### src/rtl/io_input_conditioner_pkg.sv
// Board input map shared by the input conditioner and the IO read decode.
// Bus layout: switches in the low bits, keys above them.
package io_input_conditioner_pkg;

   localparam int IO_SW_WIDTH  = 10;
   localparam int IO_KEY_WIDTH = 4;
   localparam int IO_SW_LSB    = 0;
   localparam int IO_KEY_LSB   = 10;
   localparam int IO_BUS_WIDTH = IO_SW_WIDTH + IO_KEY_WIDTH;

   // Map a debounced key level onto "pressed = 1".
   function automatic logic [IO_KEY_WIDTH-1:0] key_norm(
      input logic [IO_KEY_WIDTH-1:0] lvl,
      input bit                      active_low
   );
      return active_low ? ~lvl : lvl;
   endfunction

endpackage

### src/rtl/io_input_conditioner_debounce_bit.sv
// One input bit: two-flop synchroniser, stable level and stability counter.
// level_nxt exposes the level being loaded this cycle for edge detection.
module debounce_bit #(
   parameter int DEBOUNCE_CYCLES = 50000,
   parameter int CNT_WIDTH       = 16,
   parameter bit RESET_LEVEL     = 1'b0
) (
   input  logic clock,
   input  logic reset,
   input  logic raw,
   output logic level,
   output logic level_nxt
);

   localparam logic [CNT_WIDTH-1:0] LAST = CNT_WIDTH'(DEBOUNCE_CYCLES - 1);

   logic                 sync1_q, sync1_d;
   logic                 sync2_q, sync2_d;
   logic                 state_q, state_d;
   logic [CNT_WIDTH-1:0] cnt_q, cnt_d;

   // Synchronise, then accept a new level only after it has held LAST+1 cycles.
   always_comb begin
      sync1_d = raw;
      sync2_d = sync1_q;
      state_d = state_q;
      cnt_d   = '0;
      if (sync2_q != state_q) begin
         if (cnt_q == LAST) begin
            state_d = sync2_q;
         end else begin
            cnt_d = cnt_q + CNT_WIDTH'(1);
         end
      end
   end

   // State registers; key bits reset to the released level.
   always_ff @(posedge clock or negedge reset) begin
      if (!reset) begin
         sync1_q <= RESET_LEVEL;
         sync2_q <= RESET_LEVEL;
         state_q <= RESET_LEVEL;
         cnt_q   <= '0;
      end else begin
         sync1_q <= sync1_d;
         sync2_q <= sync2_d;
         state_q <= state_d;
         cnt_q   <= cnt_d;
      end
   end

   assign level     = state_q;
   assign level_nxt = state_d;

endmodule

### src/rtl/io_input_conditioner.sv
// Debounces switches and keys onto io_input_bus, with key press events
// and optional sticky press flags cleared by software.
module io_input_conditioner
   import io_input_conditioner_pkg::*;
#(
   parameter int DEBOUNCE_CYCLES = 50000,
   parameter int CNT_WIDTH       = 16,
   parameter bit KEY_ACTIVE_LOW  = 1'b1,
   parameter bit KEY_STICKY      = 1'b0
) (
   input  logic                    clock,
   input  logic                    reset,
   input  logic [IO_SW_WIDTH-1:0]  sw_raw,
   input  logic [IO_KEY_WIDTH-1:0] key_raw,
   input  logic [IO_KEY_WIDTH-1:0] key_clear,
   output logic [IO_BUS_WIDTH-1:0] io_input_bus,
   output logic [IO_KEY_WIDTH-1:0] key_event
);

   logic [IO_BUS_WIDTH-1:0] raw_all;
   logic [IO_BUS_WIDTH-1:0] lvl;
   logic [IO_BUS_WIDTH-1:0] lvl_nxt;

   logic [IO_KEY_WIDTH-1:0] pressed;
   logic [IO_KEY_WIDTH-1:0] pressed_nxt;
   logic [IO_KEY_WIDTH-1:0] event_q, event_d;
   logic [IO_KEY_WIDTH-1:0] flag_q, flag_d;

   assign raw_all[IO_SW_LSB +: IO_SW_WIDTH]   = sw_raw;
   assign raw_all[IO_KEY_LSB +: IO_KEY_WIDTH] = key_raw;

   for (genvar g = 0; g < IO_BUS_WIDTH; g++) begin : g_bit
      localparam bit RST_LVL = (g >= IO_KEY_LSB) ? KEY_ACTIVE_LOW : 1'b0;
      debounce_bit #(
         .DEBOUNCE_CYCLES(DEBOUNCE_CYCLES),
         .CNT_WIDTH      (CNT_WIDTH),
         .RESET_LEVEL    (RST_LVL)
      ) u_db (
         .clock    (clock),
         .reset    (reset),
         .raw      (raw_all[g]),
         .level    (lvl[g]),
         .level_nxt(lvl_nxt[g])
      );
   end

   assign pressed     = key_norm(lvl[IO_KEY_LSB +: IO_KEY_WIDTH], KEY_ACTIVE_LOW);
   assign pressed_nxt = key_norm(lvl_nxt[IO_KEY_LSB +: IO_KEY_WIDTH], KEY_ACTIVE_LOW);

   // Event fires with the pressed edge; a set beats a same-cycle clear.
   always_comb begin
      event_d = pressed_nxt & ~pressed;
      flag_d  = '0;
      if (KEY_STICKY) begin
         flag_d = event_q | (flag_q & ~key_clear);
      end
   end

   // Event and sticky flag registers.
   always_ff @(posedge clock or negedge reset) begin
      if (!reset) begin
         event_q <= '0;
         flag_q  <= '0;
      end else begin
         event_q <= event_d;
         flag_q  <= flag_d;
      end
   end

   assign io_input_bus[IO_SW_LSB +: IO_SW_WIDTH]   = lvl[IO_SW_LSB +: IO_SW_WIDTH];
   assign io_input_bus[IO_KEY_LSB +: IO_KEY_WIDTH] = KEY_STICKY ? flag_q : pressed;
   assign key_event = event_q;

endmodule
### config.mk
export PLATFORM = asap7
export DESIGN_NAME = io_input_conditioner
export DESIGN_NICKNAME = d
export VERILOG_FILES = /design/src/rtl/io_input_conditioner_pkg.sv /design/src/rtl/io_input_conditioner_debounce_bit.sv /design/src/rtl/io_input_conditioner.sv
export SDC_FILE = /design/constraint.sdc
export NUM_CORES = 1
export LEC_CHECK = 0
export BUFFER_PORTS_ARGS = -buffer_cell BUFx2_ASAP7_75t_R
export CORE_ASPECT_RATIO = 0.6
export CORE_MARGIN = 1
export CORE_UTILIZATION = 62
export CORNER = BC
export CTS_BUF_LIST = BUFx4_ASAP7_75t_R BUFx8_ASAP7_75t_R BUFx16f_ASAP7_75t_R
export DETAILED_ROUTE_END_ITERATION = 8
export GPL_TIMING_DRIVEN = 0
export PLACE_DENSITY_LB_ADDON = 0.12
export SYNTH_ARGS = -nofsm -noshare
export SYNTH_HDL_FRONTEND = slang
export SYNTH_SLANG_ARGS = --single-unit
### constraint.sdc
# times in ps, capacitances in fF
create_clock -name clock -period 225 [get_ports clock]
set_clock_uncertainty 5 [all_clocks]
set_input_delay 45 -clock clock [delete_from_list [all_inputs] [get_ports clock]]
set_output_delay 45 -clock clock [all_outputs]
set_load 2 [all_outputs]
==> summary.txt <==
Synth
  – Sequential share of the synthesized area: 53.9%
  – Post-synth top flop: DFFASRHQNx1
  – Netlist cell types: 26
  – Avg Cell Area, Syn: 0.162 um2
  – Mapped Cells: 1174
  – FF+latch count, synth: 270
  – Async S/R FF share, synth: 100%
  – Mapped cell area: 190 um2
  – Yosys warnings: 1

Final layout
  – Fin util: 72.8%
  – Most frequent cells in the layout: 270 x DFFASRHQNx1, 270 x TIEHIx1, 126 x AND3x1
  – Inserted Diodes: 0
  – Final nets: 1564
  – Share of cells above drive strength 1: 24.4%
  – Area grow syn2layout: 14.2%

Routing
  – WL M4: 316 um
  – Post-Route WL: 2.96 mm
  – Drt pass-1 iters: 6
  – Initial DRC count: 445
  – DRC errors left: 0
  – Vias: 12200
  – Vias per cell: 7.41
  – Uppermost layer routed: M5
  – M3 WL post-DR: 1.37 mm
  – Drt wl/cell: 1.80 um
  – WL M2: 1.23 mm
  – Routed Antenna Nets: 0

Floorplan
  – Num rows: 49
  – # IOs: 38
  – Initial Util: 63.7%
  – Core area: 298 um2
  – Die area: 383 um2
  – Die W: 24.6 um
  – Die Y: 15.6 um

Timing
  – Period minus WS final: 217 ps
  – Hold Fails Final Rpt: 0
  – Final setup vio count: 0
  – Max_slew headroom: 0.518%
  – Setup TNS: 0 ps
  – RSZ-0062 raised after global routing: no
  – Worst-margin pin slew: 318 ps
  – Fin. max-slew vios: 0
  – Period utilization: 96.6%
  – Fmax: 4.60 GHz

GRT
  – Largest net degree at the start of global routing: 106
  – First-pass GRT wire length: 5.02 mm
  – Final global-route overflow total: 0
  – Vias in the first global route: 10800
  – Overall Global Routing Usage: 9.41%

Critical path
  – CP endpoint kind: flop
  – Critical Setup Path Class: flop to flop
  – Reg2Reg Depth: 5
  – Critical Path Source Type: flop
  – Critical Path RT: 275 ps
  – Crit-path max FO: 10
  – Arrival time worst endpoint: 268 ps

Pwr
  – P_leak: 96.8 nW
  – VDD IR max: 6.44 mV
  – Overall power: 2.60 mW
  – Pwr dens: 12000 nW/um2

Worst hold path
  – Hold Path Class: input port to flop
  – Worst Hold Depth: 4

Placed design
  – Buffers on Ports: 33
  – Detail Placement HPWL: 2.08 mm
  – Gp weighted congestion: 0.559

CTS
  – Number of buffers created by CTS: 14
  – Clock sink count: 270
  – Clock Tree Buf Depth: 3
  – Root buf cell: BUFx8
  – Clk slew on worst S/H paths: 16 ps
  – CTS tree: built
  – Clk Latency, worst-skew pair: 67 ps
  – Max H-tree Level: 1

Run status
  – Outcome: complete, no violations

Run
  – Max Cap Viol: 0
-- worst max-delay path, stage by stage, from the launching register on --
cell and delay, ps:
DFFASRHQNx1 53, OR4x1 30, BUFx3 19, OR5x1 43, OA21x2 26, OA211x2 30
-- cells in the mapped netlist (all sizes together), types with 10 or more instances --
master     instances  area share, %
AND3             129            6.0
AOI21             15           0.92
XNOR2             14            1.2
XOR2              51            4.3
OR5               30            1.8
OR2               33            1.5
BUF               45            1.8
INV               80            1.8
NOR2              10           0.46
OR3               92            4.2
OA211             29            1.8
OR4               79            4.2
NAND2             93            4.3
DFFASRHQN        270             54
OA21              25            1.3
AND2              65            3.0
OAI21             87            5.3
-- where the power goes --
| group | internal (mW) | switching, mW | total (mW) |
|---|---|---|---|
| sequential | 1.10 | 0.0396 | 1.14 |
| combinational | 0.0865 | 0.129 | 0.216 |
| clock | 0.659 | 0.591 | 1.25 |
| total | 1.84 | 0.760 | 2.60 |
-- logic make-up (layout without fill, tap and decap cells) --
group | Yosys count | in the layout | synth area share (%)
buf+inv | 125 | 233 | 3.67
flops | 270 | 270 | 53.9
other cells | 1 | 270 | 0.0230
simple gates | 547 | 547 | 26.7
compound gates | 166 | 166 | 10.2
xor+xnor | 65 | 65 | 5.49
-- cell type report --
type | count | area, um2
sequential | 270 | 102
fill | 1487 | 81.1
multi-input combinational | 778 | 80.5
tie | 270 | 11.8
timing repair buffer | 85 | 6.84
clock buffer | 22 | 5.38
inverter | 80 | 3.50
buffer | 45 | 3.47
tap | 98 | 2.86
clock inverter | 1 | 0.0875
-- flip-flops by register name (all words and copies together) (netlist names) --
register	cells
g_bit.u_db.level	14
g_bit.u_db.cnt_q	224
key_event	4
g_bit.u_db.sync2_q	14
g_bit.u_db.sync1_q	14
-- through the flow --
step	worst slack [ps]	hold WS, ps	instances	cell area [um2]
6_report	7.54	7.94	1649	217
3_5_place_dp	2.65	26.1	1576	208
5_1_grt	3.27	5.67	1649	217
3_3_place_gp	-280	26.0	1574	207
4_1_cts	0.0808	6.80	1645	216
2_1_floorplan	13.7	14.2	1443	202
-- what timing repair did --
| item | in CTS | in global routing |
|---|---|---|
| setup endpoints to repair | 3 | 6 |
| gates resized for setup | 0 | 0 |
| hold endpoints to repair | 78 | 0 |
| hold buffers | 45 | 0 |
| pin swaps | 0 | 0 |
| cloned | 0 | 0 |
| setup buffers | 1 | 4 |
-- per-layer routing --
metal | global-route usage [%] | vias up
M7 | 0 | -
M6 | 0 | 0
M5 | 1.17 | 0
M4 | 1.82 | 41
M3 | 17.1 | 767
M2 | 26.6 | 6852
M1 | - | 4562
-- path summary, 6_finish.rpt --
| check | slack, ps | startpoint | to |
|---|---|---|---|
| min | 8 | sw_raw[5] | g_bit[5].u_db.sync1_q$_DFF_PN0_ |
| max reg2reg | 8 | g_bit[2].u_db.cnt_q[1]$_DFF_PN0_ | g_bit[2].u_db.cnt_q[14]$_DFF_PN0_ |
| min in group asynchronous | 9 | reset | g_bit[12].u_db.sync1_q$_DFF_PN1_ |
| min reg2reg | 24 | g_bit[0].u_db.sync1_q$_DFF_PN0_ | g_bit[0].u_db.sync2_q$_DFF_PN0_ |
| max in group asynchronous | 43 | reset | g_bit[5].u_db.cnt_q[3]$_DFF_PN0_ |
| max | 8 | g_bit[2].u_db.cnt_q[1]$_DFF_PN0_ | g_bit[2].u_db.cnt_q[14]$_DFF_PN0_ |
No activity file was read; power rests on OpenSTA's default activity.
